**src/rtl/blood_ph_pkg.sv**
```systemverilog
// Shared width and category type for the blood-pH analyzer.
package blood_ph_pkg;

  localparam int PH_WIDTH = 4;

  typedef enum logic [1:0] {
    PH_NORMAL,
    PH_ACID,
    PH_ALKALI,
    PH_INVALID
  } ph_cat_t;

endpackage

```
**src/rtl/blood_ph_analyzer_ph_classifier.sv**
```systemverilog
// Combinational mapping of a raw pH code onto its category.
module ph_classifier
  import blood_ph_pkg::*;
#(
  parameter int unsigned NORMAL_LO = 7,
  parameter int unsigned NORMAL_HI = 7,
  parameter int unsigned PH_MAX    = 14
) (
  input  logic [PH_WIDTH-1:0] i_ph,
  output ph_cat_t             o_cat
);

  localparam logic [PH_WIDTH-1:0] LO  = PH_WIDTH'(NORMAL_LO);
  localparam logic [PH_WIDTH-1:0] HI  = PH_WIDTH'(NORMAL_HI);
  localparam logic [PH_WIDTH-1:0] MAX = PH_WIDTH'(PH_MAX);

  // Invalid is tested first so out-of-range codes never alias to alkaline.
  always_comb begin
    o_cat = PH_NORMAL;
    if (i_ph > MAX) begin
      o_cat = PH_INVALID;
    end else if (i_ph < LO) begin
      o_cat = PH_ACID;
    end else if (i_ph > HI) begin
      o_cat = PH_ALKALI;
    end
  end

endmodule

```
**src/rtl/blood_ph_analyzer.sv**
```systemverilog
// Blood-pH classifier with persistence filter and registered outputs.
// Optional macro ABN_COUNT_EN adds saturating acid/alkali event counters.
module blood_ph_analyzer
  import blood_ph_pkg::*;
#(
  parameter int unsigned NORMAL_LO = 7,
  parameter int unsigned NORMAL_HI = 7,
  parameter int unsigned PH_MAX    = 14,
  parameter int unsigned PERSIST   = 1
) (
  input  logic                clk,
  input  logic                rst_n,
  input  logic                sampleValid,
  input  logic [PH_WIDTH-1:0] bloodPH,
  output logic                abnormalityP,
  output logic                abnormalityQ,
  output logic                invalidPH
`ifdef ABN_COUNT_EN
  ,
  output logic [7:0]          acidCount,
  output logic [7:0]          alkaliCount
`endif
);

  localparam logic [3:0] PERSIST_C = 4'(PERSIST);

  ph_cat_t    w_cat;
  ph_cat_t    r_last, r_last_next;
  logic [3:0] r_cnt, r_cnt_next;
  logic       r_p, r_p_next;
  logic       r_q, r_q_next;
  logic       r_inv, r_inv_next;

  ph_classifier #(
    .NORMAL_LO (NORMAL_LO),
    .NORMAL_HI (NORMAL_HI),
    .PH_MAX    (PH_MAX)
  ) u_classifier (
    .i_ph  (bloodPH),
    .o_cat (w_cat)
  );

  always_comb begin
    r_last_next = r_last;
    r_cnt_next  = r_cnt;
    r_p_next    = r_p;
    r_q_next    = r_q;
    r_inv_next  = 1'b0;
    if (sampleValid) begin
      if (w_cat == PH_INVALID) begin
        r_inv_next = 1'b1;
      end else begin
        if (w_cat == r_last) begin
          r_cnt_next = (r_cnt >= PERSIST_C) ? PERSIST_C : r_cnt + 4'd1;
        end else begin
          r_last_next = w_cat;
          r_cnt_next  = 4'd1;
        end
        // Outputs follow the run only once it is long enough to trust.
        if (r_cnt_next == PERSIST_C) begin
          r_p_next = (w_cat == PH_ACID);
          r_q_next = (w_cat == PH_ALKALI);
        end
      end
    end
  end

  always_ff @(posedge clk) begin
    if (!rst_n) begin
      r_last <= PH_NORMAL;
      r_cnt  <= 4'd0;
      r_p    <= 1'b0;
      r_q    <= 1'b0;
      r_inv  <= 1'b0;
    end else begin
      r_last <= r_last_next;
      r_cnt  <= r_cnt_next;
      r_p    <= r_p_next;
      r_q    <= r_q_next;
      r_inv  <= r_inv_next;
    end
  end

  assign abnormalityP = r_p;
  assign abnormalityQ = r_q;
  assign invalidPH    = r_inv;

`ifdef ABN_COUNT_EN
  logic [7:0] r_acid_cnt;
  logic [7:0] r_alk_cnt;

  // A rise is counted on the same edge the output register goes 0->1.
  always_ff @(posedge clk) begin
    if (!rst_n) begin
      r_acid_cnt <= 8'd0;
      r_alk_cnt  <= 8'd0;
    end else begin
      if (r_p_next && !r_p && r_acid_cnt != 8'hFF) begin
        r_acid_cnt <= r_acid_cnt + 8'd1;
      end
      if (r_q_next && !r_q && r_alk_cnt != 8'hFF) begin
        r_alk_cnt <= r_alk_cnt + 8'd1;
      end
    end
  end

  assign acidCount   = r_acid_cnt;
  assign alkaliCount = r_alk_cnt;
`endif

endmodule

```
**config.mk**
```make
export PLATFORM = asap7
export DESIGN_NAME = blood_ph_analyzer
export DESIGN_NICKNAME = d
export VERILOG_FILES = /design/src/rtl/blood_ph_pkg.sv /design/src/rtl/blood_ph_analyzer_ph_classifier.sv /design/src/rtl/blood_ph_analyzer.sv
export SDC_FILE = /design/constraint.sdc
export NUM_CORES = 1
export LEC_CHECK = 0
export ABC_AREA = 1
export ABC_CLOCK_PERIOD_IN_PS = 90
export BUFFER_PORTS_ARGS = -buffer_cell BUFx3_ASAP7_75t_R
export CAP_MARGIN = 0
export CORE_AREA = 1.5 1.5 5.6 5.8
export CORNER = BC
export DETAILED_ROUTE_END_ITERATION = 7
export DIE_AREA = 0 0 7.1 7.3
export PLACE_DENSITY = 0.33
export SETUP_SLACK_MARGIN = 2.0
export SYNTH_ARGS = -nofsm -noshare
export SYNTH_HDL_FRONTEND = slang
export SYNTH_SLANG_ARGS = --single-unit
```
**constraint.sdc**
```tcl
# times in ps, capacitances in fF
create_clock -name clk -period 90 [get_ports clk]
set_input_delay 13.5 -clock clk [delete_from_list [all_inputs] [get_ports clk]]
set_output_delay 13.5 -clock clk [all_outputs]
set_load 1 [all_outputs]
```
**asap7_excerpts/config.mk**
```make
# Some lines of asap7/config.mk
# A value set with ?= is a default, which the design's own settings replace.
export DONT_USE_CELLS          = *x1p*_ASAP7* *xp*_ASAP7*
export DONT_USE_CELLS          += SDF* ICG*
export PLACE_DENSITY ?= 0.60
export MIN_ROUTING_LAYER       ?= M2
export MIN_CLK_ROUTING_LAYER   ?= M4
export MAX_ROUTING_LAYER       ?= M7
```
**asap7_excerpts/tech.lef**
```lef
# Some lines of asap7/lef/asap7_tech_1x_201209.lef
LAYER M1
  TYPE ROUTING ;
  DIRECTION VERTICAL ;
  PITCH 0.036 ;
  WIDTH 0.018 ;
END M1
LAYER M2
  TYPE ROUTING ;
  DIRECTION HORIZONTAL ;
  WIDTH 0.018 ;
  PITCH 0.045 0.036 ;
END M2
LAYER M3
  TYPE ROUTING ;
  DIRECTION VERTICAL ;
  PITCH 0.036 ;
  WIDTH 0.018 ;
END M3
LAYER M4
  TYPE ROUTING ;
  DIRECTION HORIZONTAL ;
  PITCH 0.048 ;
  WIDTH 0.024 ;
END M4
LAYER M5
  TYPE ROUTING ;
  DIRECTION VERTICAL ;
  PITCH 0.048 ;
  WIDTH 0.024 ;
END M5
LAYER M6
  TYPE ROUTING ;
  DIRECTION HORIZONTAL ;
  PITCH 0.064 ;
  WIDTH 0.032 ;
END M6
LAYER M7
  TYPE ROUTING ;
  DIRECTION VERTICAL ;
  PITCH 0.064 ;
  WIDTH 0.032 ;
  TYPE ROUTING ;
  DIRECTION VERTICAL ;
END M7
# Some lines of asap7/lef/asap7sc7p5t_28_R_1x_220121a.lef
SITE asap7sc7p5t
  CLASS CORE ;
  SIZE 0.054 BY 0.270 ;
END asap7sc7p5t
```
**asap7_excerpts/setRC.tcl**
```tcl
# Some lines of asap7/setRC.tcl
# Resistance in kohm and capacitance in fF, per um of wire. Final timing uses extracted values instead.
set_layer_rc -layer M2 -resistance 4.62311E-02 -capacitance 1.84542E-01
set_layer_rc -layer M3 -resistance 3.63251E-02 -capacitance 1.53955E-01
set_layer_rc -layer M4 -resistance 2.03083E-02 -capacitance 1.89434E-01
set_layer_rc -layer M5 -resistance 1.93005E-02 -capacitance 1.71593E-01
set_layer_rc -layer M6 -resistance 1.18619E-02 -capacitance 1.76146E-01
set_layer_rc -layer M7 -resistance 1.25311E-02 -capacitance 1.47030E-01
set_wire_rc -signal -resistance 3.23151E-02 -capacitance 1.73323E-01
set_wire_rc -clock -resistance 5.13971E-02 -capacitance 1.44549E-01
```
**asap7_excerpts/cells.lib**
```liberty
/* Parts of the Liberty data used for synthesis and timing (excerpt, values as in the source). It
   holds, for a selection of cell families, the type with the most total area after synthesis (run
   1). It also covers part of the worst setup path after layout (run 1). Delay tables are given for
   some arcs of that path, cut to the rows and columns near its slews and loads. The other tables
   are samples, cut to their first index points. All files have the units and conditions of the
   first. Everything else is left out. */
/* asap7/lib/NLDM/asap7sc7p5t_AO_RVT_FF_nldm_211120.lib.gz */
library (asap7sc7p5t_AO_RVT_FF_nldm_211120) {
  delay_model : table_lookup;
  capacitive_load_unit (1,ff);
  leakage_power_unit : "1pW";
  time_unit : "1ps";
  voltage_unit : "1V";
  input_threshold_pct_fall : 50;
  input_threshold_pct_rise : 50;
  nom_temperature : 0;
  nom_voltage : 0.77;
  output_threshold_pct_fall : 50;
  output_threshold_pct_rise : 50;
  slew_lower_threshold_pct_fall : 10;
  slew_lower_threshold_pct_rise : 10;
  slew_upper_threshold_pct_fall : 90;
  slew_upper_threshold_pct_rise : 90;
  operating_conditions (PVT_0P77V_0C) {
    process : 1;
    temperature : 0;
    voltage : 0.77;
  }
  cell (AOI21x1_ASAP7_75t_R) {
    area : 0.11664;
    leakage_power () {
      value : 80.7926;
    }
    pin (Y) {
      direction : output;
      function : "(!A1 * !B) + (!A2 * !B)";
    }
    pin (A1) {
      direction : input;
      capacitance : 1.23979;
      rise_capacitance : 1.22328;
      fall_capacitance : 1.23979;
    }
    pin (A2) {
      direction : input;
      capacitance : 1.08977;
      rise_capacitance : 1.08884;
      fall_capacitance : 1.08977;
    }
    pin (B) {
      direction : input;
      capacitance : 1.24162;
      rise_capacitance : 1.24162;
      fall_capacitance : 1.23913;
    }
  }
}
/* asap7/lib/NLDM/asap7sc7p5t_INVBUF_RVT_FF_nldm_220122.lib.gz */
library (asap7sc7p5t_INVBUF_RVT_FF_nldm_211120) {
  lu_table_template (delay_template_7x7_x1) {
    variable_1 : input_net_transition;
    variable_2 : total_output_net_capacitance;
  }
  cell (BUFx3_ASAP7_75t_R) {
    area : 0.08748;
    pin (Y) {
      direction : output;
      function : "A";
      timing () {
        related_pin : "A";
        timing_sense : positive_unate;
        timing_type : combinational;
        cell_fall (delay_template_7x7_x1) {
          index_1 ("5, 10");
          index_2 ("1.44, 2.88");
          values ( \
            "12.1753, 13.7857", \
            "13.7892, 15.4008" \
          );
        }
      }
    }
    pin (A) {
      direction : input;
      capacitance : 0.693513;
      rise_capacitance : 0.693366;
      fall_capacitance : 0.693513;
    }
  }
  cell (INVx1_ASAP7_75t_R) {
    area : 0.04374;
    leakage_power () {
      value : 32.6162;
    }
    pin (Y) {
      direction : output;
      function : "!A";
      timing () {
        related_pin : "A";
        timing_sense : negative_unate;
        timing_type : combinational;
        cell_fall (delay_template_7x7_x1) {
          index_1 ("10, 20");
          index_2 ("0.72, 1.44");
          values ( \
            "5.91043, 7.93671", \
            "7.4414, 10.1602" \
          );
        }
      }
    }
    pin (A) {
      direction : input;
      capacitance : 0.683716;
      rise_capacitance : 0.683678;
      fall_capacitance : 0.683716;
    }
  }
}
/* asap7/lib/NLDM/asap7sc7p5t_OA_RVT_FF_nldm_211120.lib.gz */
library (asap7sc7p5t_OA_RVT_FF_nldm_211120) {
  cell (OAI21x1_ASAP7_75t_R) {
    area : 0.11664;
    leakage_power () {
      value : 91.5746;
    }
    pin (Y) {
      direction : output;
      function : "(!A1 * !A2) + (!B)";
    }
    pin (A1) {
      direction : input;
      capacitance : 1.23921;
      rise_capacitance : 1.23921;
      fall_capacitance : 1.22492;
    }
    pin (A2) {
      direction : input;
      capacitance : 1.07892;
      rise_capacitance : 1.07761;
      fall_capacitance : 1.07892;
    }
    pin (B) {
      direction : input;
      capacitance : 1.37889;
      rise_capacitance : 1.37827;
      fall_capacitance : 1.37889;
    }
  }
}
/* asap7/lib/NLDM/asap7sc7p5t_SIMPLE_RVT_FF_nldm_211120.lib.gz */
library (asap7sc7p5t_SIMPLE_RVT_FF_nldm_250407) {
  cell (AND2x2_ASAP7_75t_R) {
    area : 0.08748;
    cell_leakage_power : 91.3895;
    leakage_power () {
      value : 91.3895;
    }
    pin (Y) {
      direction : output;
      function : "(A * B)";
    }
    pin (A) {
      direction : input;
      capacitance : 0.565527;
      rise_capacitance : 0.565527;
      fall_capacitance : 0.554236;
    }
    pin (B) {
      direction : input;
      capacitance : 0.577011;
      rise_capacitance : 0.576139;
      fall_capacitance : 0.577011;
    }
  }
}
/* asap7/lib/NLDM/asap7sc7p5t_SEQ_RVT_FF_nldm_220123.lib */
library (asap7sc7p5t_SEQ_RVT_FF_nldm_220123) {
  lu_table_template (delay_template_7x7) {
    variable_1 : input_net_transition;
    variable_2 : total_output_net_capacitance;
  }
  power_lut_template (passive_power_template_7x1) {
    variable_1 : input_transition_time;
  }
  cell (DFFHQNx1_ASAP7_75t_R) {
    area : 0.2916;
    leakage_power () {
      value : 150.698;
    }
    pin (QN) {
      direction : output;
      function : "IQN";
      timing () {
        related_pin : "CLK";
        timing_sense : non_unate;
        timing_type : rising_edge;
        cell_rise (delay_template_7x7) {
          index_1 ("5, 10");
          index_2 ("1.44, 2.88");
          values ( \
            "37.0862, 42.5329", \
            "38.6193, 44.0722" \
          );
        }
      }
    }
    pin (CLK) {
      direction : input;
      capacitance : 0.52201;
      rise_capacitance : 0.517449;
      fall_capacitance : 0.52201;
      internal_power () {
        when : "(!D * !QN)";
        fall_power (passive_power_template_7x1) {
          index_1 ("5, 10, 20");
          values ( \
            "0.729938, 0.724046, 0.718802" \
          );
        }
      }
    }
    pin (D) {
      direction : input;
      capacitance : 0.62135;
      rise_capacitance : 0.62135;
      fall_capacitance : 0.619256;
    }
    ff (IQN,IQNN) {
      clocked_on : "CLK";
      next_state : "!D";
    }
  }
}
```
# Word-level counts from Yosys, hierarchy flattened
# Index checks and enable logic that the tools add are counted.
# totals
out_inout_bits,3
input_bits,7
reg_bits,9
# classes
n_mux,8
n_lt_le_gt_ge,4
n_addsub,1
eq_ne,5
bitwise,2
reduce_logical,4
# op_table
operator,count
two-way mux 4 bit,4
two-way mux 2 bit,3
AND reduction 3 bit,2
"adder 4 x 1 -> 4 bit, second input constant",1
"equality test 2 bit, second input constant",2
"equality test 4 x 1 -> 1 bit, second input constant",1
"greater-or-equal comparator 4 x 1 -> 1 bit, second input constant",1
"> comparator 4 x 3 -> 1 bit, second input constant",1
"> comparator 4 bit, second input constant",1
"< comparator 4 x 3 -> 1 bit, second input constant",1
AND reduction 2 bit,2
"equality test 2 x 1 -> 1 bit, second input constant",1
equality test 2 bit,1
inverter 1 bit,2
two-way mux 1 bit,1

# Logic depth before layout (Yosys ltp)
# Gate-level depths: netlist (run 1).
# depth
word_depth,10
depth_mapped,4
mapped_depth_nobuf,4

# Cells and area by module
# Synthesis (run 1) repeated with hierarchy kept, for this count alone.
# hier_totals
hier_cells,20
hier_area_um2,2.610
# modules_own_cells
module,area_per_inst_um2,cells_each,n_inst,seq_area_each_um2
blood_ph_analyzer,2.202,17,1,0.875
ph_classifier,0.408,3,1,0.000

# Worst setup path after synthesis (run 1)
# No wires, ideal clock.
# synth_timing
path_kind,reg2reg
startpoint,reg abnormalityP (netlist name)
endpoint,reg r_p (netlist: abnormalityP)
required_time_ps,74.6
setup_slack_ps,9.2
path_stages_with_launch,4
t_arrival_ps,65.5
synth_period_minus_slack_ps,80.8
cell_sequence,DFFHQNx1 AOI21x1 NAND2x1 AOI21x1
# synth_lines
element,line,rtl
"end signal, assigned",blood_ph_analyzer.sv:78,r_p <= r_p_next;
"end, declared",blood_ph_analyzer.sv:30,"logic r_p, r_p_next;"

# Final worst setup path (run 1)
# layout_timing
startpoint,reg r_q (netlist: abnormalityQ)
endpoint,out abnormalityQ
# layout_lines
element,line,rtl
"start, declared",blood_ph_analyzer.sv:31,"logic r_q, r_q_next;"
"start signal, assigned",blood_ph_analyzer.sv:79,r_q <= r_q_next;
"end, declared",blood_ph_analyzer.sv:16,"output logic abnormalityQ,"
# No word-level cell between the ends.

# Cells and area after synthesis (run 1), for the excerpt's cell types
# synth_cells_by_type
cell_type,count,total_area_um2
DFFHQNx1,3,0.875
AOI21x1,3,0.350
OAI21x1,2,0.233
AND2x2,2,0.175
INVx1,4,0.175
types not in the excerpt (6),7,0.612
total,21,2.420

# Worst setup path after layout (run 1), arc by arc
# Extracted parasitics: loads include the wires, and delays are computed at the effective capacitance, not at the whole load.
# layout_launch
path_kind,reg2out
launch_clock_arrival_ps,24.8
# layout_arcs
cell_type,arc,edge_in_out,input_wire_delay_ps,in_slew_ps,fanout,load_fF,arc_delay_ps,t_out_ps
DFFHQNx1,CLK to QN,rise to rise,0.0,7.1,2,1.45,37.7,62.5
INVx1,A to Y,rise to fall,0.1,17.3,1,0.72,7.0,69.6
BUFx3,A to Y,fall to fall,0.1,8.0,1,1.13,12.8,82.4
# layout_path_end
t_arrival_ps,82.5
required_time_ps,76.5
setup_slack_ps,-6.0

==> results.py, run 1 <==
metrics = {
    "status": {
        "status": "finished, violations left",
        "violations": "negative setup slack",
    },
    "pwr": {
        "p_per_area_nw_per_um2": 37600,
        "ir_drop_mv": 6.05,
        "power_mw": 0.171,
        "leakagePower_nw": 2.41,
    },
    "critical_path": {
        "setup.worst_path.start_class": "register",
        "crit_family": "flip-flops",
        "crit_required_ps": 77,
        "slowest_stage": "DFFHQNx1",
        "crit_path_cell_trace": "INVx1, BUFx3",
        "crit_arrival_ps": 83,
        "critPathMaxStageDelay_ps": 38,
        "crit_type": "reg -> out",
        "critPathMaxFanout": 2,
        "critical_path_buf_inv_count": 2,
        "end_kind": "primary output",
    },
    "sta": {
        "slew_violations": 0,
        "setup_viol": 3,
        "max_freq_ghz": 10.4,
        "tightest_slew_ps": 20.6,
        "holdWs_ps": 1.91,
        "grt_setup_unrepaired": "true",
        "finalWorstSetupSlack_ps": -6.05,
        "hold_viol_final": 0,
        "fin_crit_sh": 1.07,
        "finClkSkew_ps": 0,
        "max_slew_margin": 0.936,
        "final.setup.tns_ps": -13.2,
        "fin_crit_ps": 96.0,
    },
    "global_routing": {
        "grt_pass1_wl_um": 84,
        "track_usage": 0.0143,
        "overflow": 0,
        "busiest_layer": "M2",
        "first_global_vias": 214,
        "grt_max_degree": 6,
        "grt_util_m2": 0.0245,
        "m4_usage": 0.0146,
        "m3_usage": 0.0177,
    },
    "floorplanning": {
        "die_width_um": 7.10,
        "start_util": 0.148,
        "dieArea_sq_um": 51.8,
        "num_io_pins": 10,
        "row_count": 15,
        "core-area_sq_um": 16.4,
        "die_h_um": 7.30,
    },
    "clock_network": {
        "cts_tree": "done",
        "path_clk_slew_ps": 7,
        "cts-root-buf": "BUFx2",
        "post_cts_resized": 0,
        "clock-sinks": 3,
        "clkLatencyLatePin_ps": 25,
        "numCtsBuffers": 3,
        "cts_max_level": 1,
        "ctsLongestPathBuffers": 2,
    },
    "yosys": {
        "synth_area_sq_um": 2.42,
        "synth_seq_cells": 3,
        "yosysWarnings": 1,
        "yosysUniqueCellTypes": 11,
        "postSynthCellCount": 21,
        "synth_nets": 28,
        "yosysSeqAreaShare": 0.361,
        "syn_area_per_cell_sq_um": 0.115,
    },
    "layout": {
        "areaGrowthSynthToFinish_pct": 88.0,
        "final_nets": 44,
        "fillers": 93,
        "antenna_cells": 0,
        "drive_gt1_frac": 0.556,
        "design_area_sq_um": 4.55,
    },
    "placed_design": {
        "pre_cts_slack_ps": 7.14,
        "port_buffers": 9,
        "dp_hpwl_um": 46.2,
        "place_area_sq_um": 4.08,
        "place_congestion": 0.457,
    },
    "routing": {
        "drc": 0,
        "drt_pre_antenna_iters": 1,
        "viasPerCell": 3.06,
        "ant_nets": 0,
        "wl_um": 49,
        "vias": 202,
        "initialDrtViolationCount": 0,
        "wl_per_cell_um": 0.742,
    },
    "min_path": {
        "worstHoldPathType": "in -> reg",
    },
    "job": {
        "cap_violations": 0,
    },
}
## registers in the layout, summed over array words and instances, names as in the netlist
| name | cells |
|---|---|
| abnormalityQ | 1 |
| abnormalityP | 1 |
| invalidPH | 1 |
## through the flow
| step | cells | util |
|---|---|---|
| 6_report | 66 | 0.277 |
| 5_1_grt | 66 | 0.277 |
| 4_1_cts | 66 | 0.277 |
| 3_5_place_dp | 60 | 0.249 |
| 3_3_place_gp | 60 | 0.249 |
| 2_1_floorplan | 21 | - |
## path summary, 6_finish.rpt
path | start | to | slack [ps] | depth (start not counted)
min reg2reg | abnormalityQ$_SDFFE_PN0P_ | abnormalityQ$_SDFFE_PN0P_ | 46 | 2
max | abnormalityQ$_SDFFE_PN0P_ | abnormalityQ | -6 | 2
min | rst_n | abnormalityP$_SDFFE_PN0P_ | 2 | 3
max reg2reg | abnormalityP$_SDFFE_PN0P_ | abnormalityP$_SDFFE_PN0P_ | 3 | 4
## final cells by class
type | count | area, sq um | share of cell area
well taps | 30 | 0.875 | 0.192
inverters | 6 | 0.292 | 0.0641
clock buffers | 4 | 0.292 | 0.0641
multi-input cells | 12 | 1.25 | 0.276
repair buffers | 11 | 0.962 | 0.212
flip-flops and latches | 3 | 0.875 | 0.192
## worst register-to-register path: stages, from the launching register on
cell,delay (ps)
DFFHQNx1,36
BUFx3,16
AOI21x1,9
NAND2x1,8
AOI21x1,8
## cell families (layout without fill, tap and decap cells)
logic type / Yosys count / in the layout / share of synthesized area
AO/OA/AOI/OAI: 6 / 6 / 0.277
AND/OR/NAND/NOR: 6 / 6 / 0.241
buffers and inverters: 6 / 21 / 0.120
flip-flops: 3 / 3 / 0.361
## Yosys cell counts
master | number | area (sq um)
INVx1 | 4 | 0.175
AND3x1 | 1 | 0.0875
AOI21x1 | 3 | 0.350
DFFHQNx1 | 3 | 0.875
NAND2x1 | 1 | 0.0875
INVx2 | 2 | 0.117
NAND2x2 | 1 | 0.146
AO21x1 | 1 | 0.0875
OAI21x1 | 2 | 0.233
AND2x2 | 2 | 0.175
NOR2x1 | 1 | 0.0875
## where the power goes
| part | leakage, nW | internal, mW | switching [mW] |
|---|---|---|---|
| clock network | 0.174 | 0.0579 | 0.0256 |
| logic | 1.74 | 0.0177 | 0.0153 |
| registers | 0.488 | 0.0535 | 0.00116 |
## repair_timing
| item | 4_1_cts | 5_1_grt |
|---|---|---|
| setup buffers | 2 | 0 |
| pin swaps | 1 | 1 |
| endpoints found under the setup margin | 3 | 4 |
| hold buffers | 0 | 0 |
## routing by layer
metal,part of all wire,routed length [um],vias up
M7,0,0,-
M6,0,0,0
M5,0.10,5,0
M4,0.14,7,5
M3,0.31,15,12
M2,0.41,20,92
M1,-,-,93
## cell usage in the layout, fill, tap and decap left out
cell type | synthesis | final
AOI21x1 | 3 | 3
NAND2x2 | 1 | 1
AND3x1 | 1 | 1
AND2x2 | 2 | 2
BUFx3 | 0 | 11
BUFx2 | 0 | 4
INVx1 | 4 | 4
DFFHQNx1 | 3 | 3
AO21x1 | 1 | 1
NAND2x1 | 1 | 1
OAI21x1 | 2 | 2
INVx2 | 2 | 2
NOR2x1 | 1 | 1
Power figures use the tool's default switching activity.
==> run 2: changes to the inputs <==
--- a/config.mk
+++ b/config.mk
@@ -13,8 +13,9 @@
 export CORNER = BC
 export DETAILED_ROUTE_END_ITERATION = 7
 export DIE_AREA = 0 0 7.1 7.3
-export PLACE_DENSITY = 0.33
 export SETUP_SLACK_MARGIN = 2.0
 export SYNTH_ARGS = -nofsm -noshare
 export SYNTH_HDL_FRONTEND = slang
+export SYNTH_HIERARCHICAL = 1
+export SYNTH_MINIMUM_KEEP_SIZE = 0
 export SYNTH_SLANG_ARGS = --single-unit
==> run 2 against run 1 <==
Against the previous run:
- the run still ends with negative setup slack unresolved
- sequential power increased by 1%
- utilization increased by 1.3 points
- final cell count decreased by 1.5%
- worst setup slack got worse by 0.28 ps
- first-iteration DRC count unchanged
- final area increased by 4.8%
- clock-buffer cell count unchanged
- global-route usage about the same
- routed wire length decreased by 6.1%
- synthesized cell count decreased by 4.8%
- register-to-register slack improved by 5 ps
==> results.py, run 2 <==
metrics = {
    "pwr": {
        "p_sw_mw": 0.0481,
        "ir_drop_mv": 5.39,
        "leakagePower_nw": 2.46,
        "p_int_mw": 0.133,
        "pwr-share-seq": 0.306,
        "p_per_area_nw_per_um2": 38000,
        "switching_share": 0.265,
        "power_mw": 0.181,
        "pwr-share-comb": 0.230,
        "p_clk_frac": 0.464,
    },
    "yosys": {
        "synth_seq_cells": 3,
        "yosysSeqAreaShare": 0.335,
        "async_reset_ff_frac": 0,
        "synth_largest_area_cell": "DFFHQNx1",
        "syn_area_per_cell_sq_um": 0.131,
        "synth_flop_cell": "DFFHQNx1",
        "yosysWarnings": 33,
        "yosysUniqueCellTypes": 12,
        "synth_commonest_cells": "DFFHQNx1 (3), INVx1 (3)",
        "synth_nets": 27,
        "synth_top_area_share": 0.335,
        "synth_area_leaders": "DFFHQNx1 (34%), NOR2x2 (11%), AOI21x1 (8.9%), OAI21x1 (8.9%), XOR2x1 (6.7%)",
        "synth_area_sq_um": 2.61,
        "postSynthCellCount": 20,
    },
    "floorplanning": {
        "start_util": 0.159,
        "core-area_sq_um": 16.4,
        "num_io_pins": 10,
        "die_h_um": 7.30,
        "row_count": 15,
        "die_width_um": 7.10,
        "dieArea_sq_um": 51.8,
    },
    "sta": {
        "finClkSkew_ps": 0,
        "setup_viol": 3,
        "tightest_slew_ps": 21.4,
        "grt_setup_unrepaired": "true",
        "hold_viol_final": 0,
        "max_slew_margin": 0.933,
        "slew_violations": 0,
        "fin_crit_sh": 1.07,
        "max_freq_ghz": 10.4,
        "finalWorstSetupSlack_ps": -6.33,
        "fin_crit_ps": 96.3,
    },
    "global_routing": {
        "grt_max_degree": 5,
        "track_usage": 0.0140,
        "overflow": 0,
        "first_global_vias": 212,
        "grt_pass1_wl_um": 75,
    },
    "clock_network": {
        "cts-root-buf": "BUFx2",
        "holdBufCountCts": 0,
        "cts_tree": "done",
        "numCtsBuffers": 3,
        "path_clk_slew_ps": 7,
        "cts_max_level": 1,
        "ctsLongestPathBuffers": 2,
        "clock-sinks": 3,
        "clkLatencyLatePin_ps": 25,
    },
    "layout": {
        "areaGrowthSynthToFinish_pct": 82.7,
        "drive_gt1_frac": 0.629,
        "final_util": 0.291,
        "antenna_cells": 0,
        "layout_common_cells": "BUFx3 (12), BUFx2 (4), INVx2 (3), DFFHQNx1 (3)",
        "final_common_cell": "BUFx3",
        "final_nets": 43,
        "fillers": 93,
    },
    "routing": {
        "viasPerCell": 3.02,
        "route.m3.wl_um": 19,
        "drc": 0,
        "wl_per_cell_um": 0.708,
        "initialDrtViolationCount": 0,
        "wl_um": 46,
        "drt_pre_antenna_iters": 1,
        "routed-wl-m4_um": 8,
        "drt-m2-wl_um": 12,
        "ant_nets": 0,
        "vias": 196,
    },
    "status": {
        "violations": "negative setup slack",
        "status": "finished, violations left",
    },
    "critical_path": {
        "critPathMaxFanout": 2,
        "end_kind": "primary output",
        "setup.worst_path.start_class": "register",
        "crit_arrival_ps": 83,
        "crit_required_ps": 77,
        "crit_type": "reg -> out",
    },
    "job": {
        "cap_violations": 0,
    },
    "placed_design": {
        "port_buffers": 9,
        "place_congestion": 0.458,
        "dp_hpwl_um": 43,
    },
    "min_path": {
        "worstHoldPathType": "in -> reg",
    },
}
==> run 2: timing repair <==
action,CTS,global route
resized for setup,0,0
endpoints found under the setup margin,3,3
setup buffers,2,0
==> run 2: metrics by stage <==
step | instance area [sq um] | std cells | setup TNS [ps] | hold WS [ps] | worst slack, ps
2_1_floorplan | 2.62 | 20 | 0 | 14.8 | 3.87
3_3_place_gp | 4.30 | 59 | -19.4 | 30.1 | -10.2
3_5_place_dp | 4.30 | 59 | -20.7 | 30.0 | -10.6
4_1_cts | 4.77 | 65 | -15.6 | 2.57 | -6.93
5_1_grt | 4.77 | 65 | -21.9 | 2.67 | -9.86
6_report | 4.77 | 65 | -13.2 | 3.27 | -6.33
==> run 2: logic make-up (layout without fill, tap and decap cells) <==
| group | after synthesis | after routing | share of synthesized area |
|---|---|---|---|
| buffers and inverters | 7 | 22 | 0.151 |
| XOR/XNOR | 1 | 1 | 0.0670 |
| AND/OR/NAND/NOR | 5 | 5 | 0.268 |
| flip-flops | 3 | 3 | 0.335 |
| AO/OA/AOI/OAI | 4 | 4 | 0.179 |
==> run 2: final timing paths <==
check | startpoint | end | slack (ps) | depth (start not counted)
setup reg to reg | abnormalityP$_SDFFE_PN0P_ | abnormalityP$_SDFFE_PN0P_ | 8 | 4
setup / recovery | abnormalityP$_SDFFE_PN0P_ | abnormalityP | -6 | 2
hold / removal | rst_n | abnormalityP$_SDFFE_PN0P_ | 3 | 3
hold reg to reg | abnormalityQ$_SDFFE_PN0P_ | abnormalityQ$_SDFFE_PN0P_ | 55 | 4
==> run 2: worst max-delay path, stage by stage (launching register included) <==
cell	delay, ps
DFFHQNx1	38
INVx2	7
BUFx3	13
==> run 2: layout make-up <==
cell class / count / area [sq um] / share of cell area
repair buffers: 12 / 1.05 / 0.220
flip-flops and latches: 3 / 0.875 / 0.183
well taps: 30 / 0.875 / 0.183
multi-input cells: 10 / 1.34 / 0.281
clock buffers: 4 / 0.292 / 0.0612
inverters: 6 / 0.335 / 0.0703
==> run 2: power groups by stage <==
stage,registers (mW),clock network [mW],logic (mW)
CTS,0.0555,0.0863,0.0423
global route,0.0556,0.0889,0.0436
floorplan,0.0564,0,0.0218
finish,0.0555,0.0841,0.0417
global placement,0.0565,0,0.0390
detailed placement,0.0565,0,0.0391
==> run 2: per-layer routing <==
metal	GRT usage	part of all wire
M7	0	0
M6	0	0
M5	0.0246	0.13
M4	0.0114	0.17
M3	0.0208	0.41
M2	0.0161	0.26
==> run 3: changes to the inputs <==
--- a/config.mk
+++ b/config.mk
@@ -11,6 +11,7 @@
 export CAP_MARGIN = 0
 export CORE_AREA = 1.5 1.5 5.6 5.8
 export CORNER = BC
+export CTS_BUF_LIST = BUFx4_ASAP7_75t_R
 export DETAILED_ROUTE_END_ITERATION = 7
 export DIE_AREA = 0 0 7.1 7.3
 export SETUP_SLACK_MARGIN = 2.0
==> run 3 against run 2 <==
Against the previous run:
- the run still ends with negative setup slack unresolved
- sequential power is essentially flat
- register-to-register slack is essentially flat
- non-clock buffer count grew 2
- sequential share of layout area shrank 0.96 points
- critical path type unchanged
- critical endpoint unchanged
- largest power group unchanged
==> results.py, run 3 (synthesis results as in run 2) <==
metrics = {
    "status": {
        "status": "finished, violations left",
        "violations": "negative setup slack",
    },
    "placed_design": {
        "dp_hpwl_um": 43,
        "place_area_sq_um": 4.30,
        "place_congestion": 0.458,
        "port_buffers": 9,
    },
    "global_routing": {
        "grt_max_degree": 5,
        "grt_pass1_wl_um": 78,
        "overflow": 0,
        "first_global_vias": 221,
        "track_usage": 0.0144,
    },
    "floorplanning": {
        "num_io_pins": 10,
        "row_count": 15,
        "start_util": 0.159,
        "die_h_um": 7.30,
        "core-area_sq_um": 16.4,
        "dieArea_sq_um": 51.8,
        "die_width_um": 7.10,
    },
    "clock_network": {
        "clock-sinks": 3,
        "path_clk_slew_ps": 7,
        "post_cts_resized": 0,
        "ctsLongestPathBuffers": 2,
        "numCtsBuffers": 3,
        "cts_tree": "done",
        "cts_max_level": 1,
        "cts-root-buf": "BUFx4",
        "clkLatencyLatePin_ps": 33,
    },
    "sta": {
        "max_slew_margin": 0.933,
        "finClkSkew_ps": 0,
        "fin_crit_ps": 104,
        "max_freq_ghz": 9.61,
        "slew_violations": 0,
        "fin_crit_sh": 1.16,
        "hold_viol_final": 0,
        "grt_setup_unrepaired": "true",
        "finalWorstSetupSlack_ps": -14.0,
        "tightest_slew_ps": 21.4,
        "setup_viol": 3,
    },
    "critical_path": {
        "crit_required_ps": 77,
        "r2r_cells": 4,
        "end_kind": "primary output",
        "crit_arrival_ps": 91,
        "r2r_slack_ps": 8,
        "worstReg2RegEnd": "abnormalityP$_SDFFE_PN0P_",
        "critPathMaxStageDelay_ps": 38,
        "crit_type": "reg -> out",
        "critPathMaxFanout": 2,
        "crit_path_cell_trace": "INVx2, BUFx3",
        "crit_family": "flip-flops",
        "setup.worst_path.start_class": "register",
        "worstReg2RegStart": "abnormalityP$_SDFFE_PN0P_",
        "critical_path_buf_inv_count": 2,
        "slowest_stage": "DFFHQNx1",
    },
    "layout": {
        "antenna_cells": 0,
        "drive_gt1_frac": 0.649,
        "areaGrowthSynthToFinish_pct": 92.7,
        "final_nets": 45,
        "fillers": 90,
        "seq_area_sq_um": 0.875,
        "layout_common_cells": "BUFx3 (12), BUFx4 (4), INVx2 (3), DFFHQNx1 (3)",
        "final_common_cell": "BUFx3",
        "multi_input_area_sq_um": 1.34,
        "design_area_sq_um": 5.03,
    },
    "pwr": {
        "power_mw": 0.230,
        "ir_drop_mv": 6.89,
        "p_per_area_nw_per_um2": 45800,
        "leakagePower_nw": 2.68,
    },
    "min_path": {
        "hp-start": "rst_n",
        "holdPathEnd": "abnormalityP$_SDFFE_PN0P_",
        "worstHoldPathType": "in -> reg",
        "hold_depth": 4,
    },
    "routing": {
        "wl_um": 47,
        "drt_pre_antenna_iters": 1,
        "initialDrtViolationCount": 0,
        "wl_per_cell_um": 0.701,
        "vias": 202,
        "drc": 0,
        "viasPerCell": 3.01,
        "ant_nets": 0,
    },
    "job": {
        "cap_violations": 0,
    },
}
## run 3: cell count changes in the layout (fill, tap and decap cells not counted), sizes merged
cell | previous run | this run
BUF | 16 | 18
## run 3: what timing repair did
action | 4_1_cts | 5_1_grt
hold buffers | 2 | 0
setup buffers | 2 | 0
pin swaps | 0 | 0
hold endpoints to repair | 3 | 0
endpoints found under the setup margin | 3 | 3
## run 3: layer usage
| layer | global-route usage | routed length [um] | up-vias |
|---|---|---|---|
| M1 | - | - | 90 |
| M2 | 0.0168 | 12 | 92 |
| M3 | 0.0214 | 19 | 13 |
| M4 | 0.0114 | 8 | 7 |
| M5 | 0.0254 | 7 | 0 |
| M6 | 0 | 0 | 0 |
| M7 | 0 | 0 | - |
## run 3: cell type report
cell class / count / share of cell area
Multi-Input combinational cell: 10 / 0.267
Sequential cell: 3 / 0.174
Tap cell: 30 / 0.174
Inverter: 6 / 0.0667
Timing Repair Buffer: 14 / 0.238
Clock buffer: 4 / 0.0812
## run 3: worst register-to-register path, stage by stage, from the launching register on
cell	delay, ps
DFFHQNx1	36
INVx2	8
BUFx3	13
AOI21x1	9
NOR2x2	7
## run 3: how the worst max path moves through the flow
stage	startpoint	endpoint	slack (ps)	cells past startpoint
2_1_floorplan	bloodPH[2]	abnormalityQ$_SDFFE_PN0P_	4	5
3_3_place_gp	bloodPH[2]	abnormalityQ$_SDFFE_PN0P_	-10	6
3_5_place_dp	bloodPH[2]	abnormalityQ$_SDFFE_PN0P_	-11	6
4_1_cts	abnormalityP$_SDFFE_PN0P_	abnormalityP	-14	2
5_1_grt	abnormalityP$_SDFFE_PN0P_	abnormalityP	-17	2
6_report	abnormalityP$_SDFFE_PN0P_	abnormalityP	-14	2
## run 3: through the flow
step	hold slack [ps]	TNS [ps]	util	setup WS (ps)	std cells
floorplan	14.8	0	-	3.87	20
global placement	30.1	-19.4	0.262	-10.2	59
detailed placement	30.0	-20.7	0.262	-10.6	59
CTS	7.53	-38.2	0.307	-14.4	67
global route	8.12	-43.6	0.307	-16.9	67
finish	7.64	-36.6	0.307	-14.0	67
## run 3: power breakdown
part           switching, mW  leakage (nW)  internal (mW)  total, mW
combinational         0.0212          1.88         0.0224     0.0436
sequential           0.00121         0.489         0.0543     0.0555
clock                 0.0266         0.304          0.105      0.131
total                 0.0490          2.68          0.181      0.230
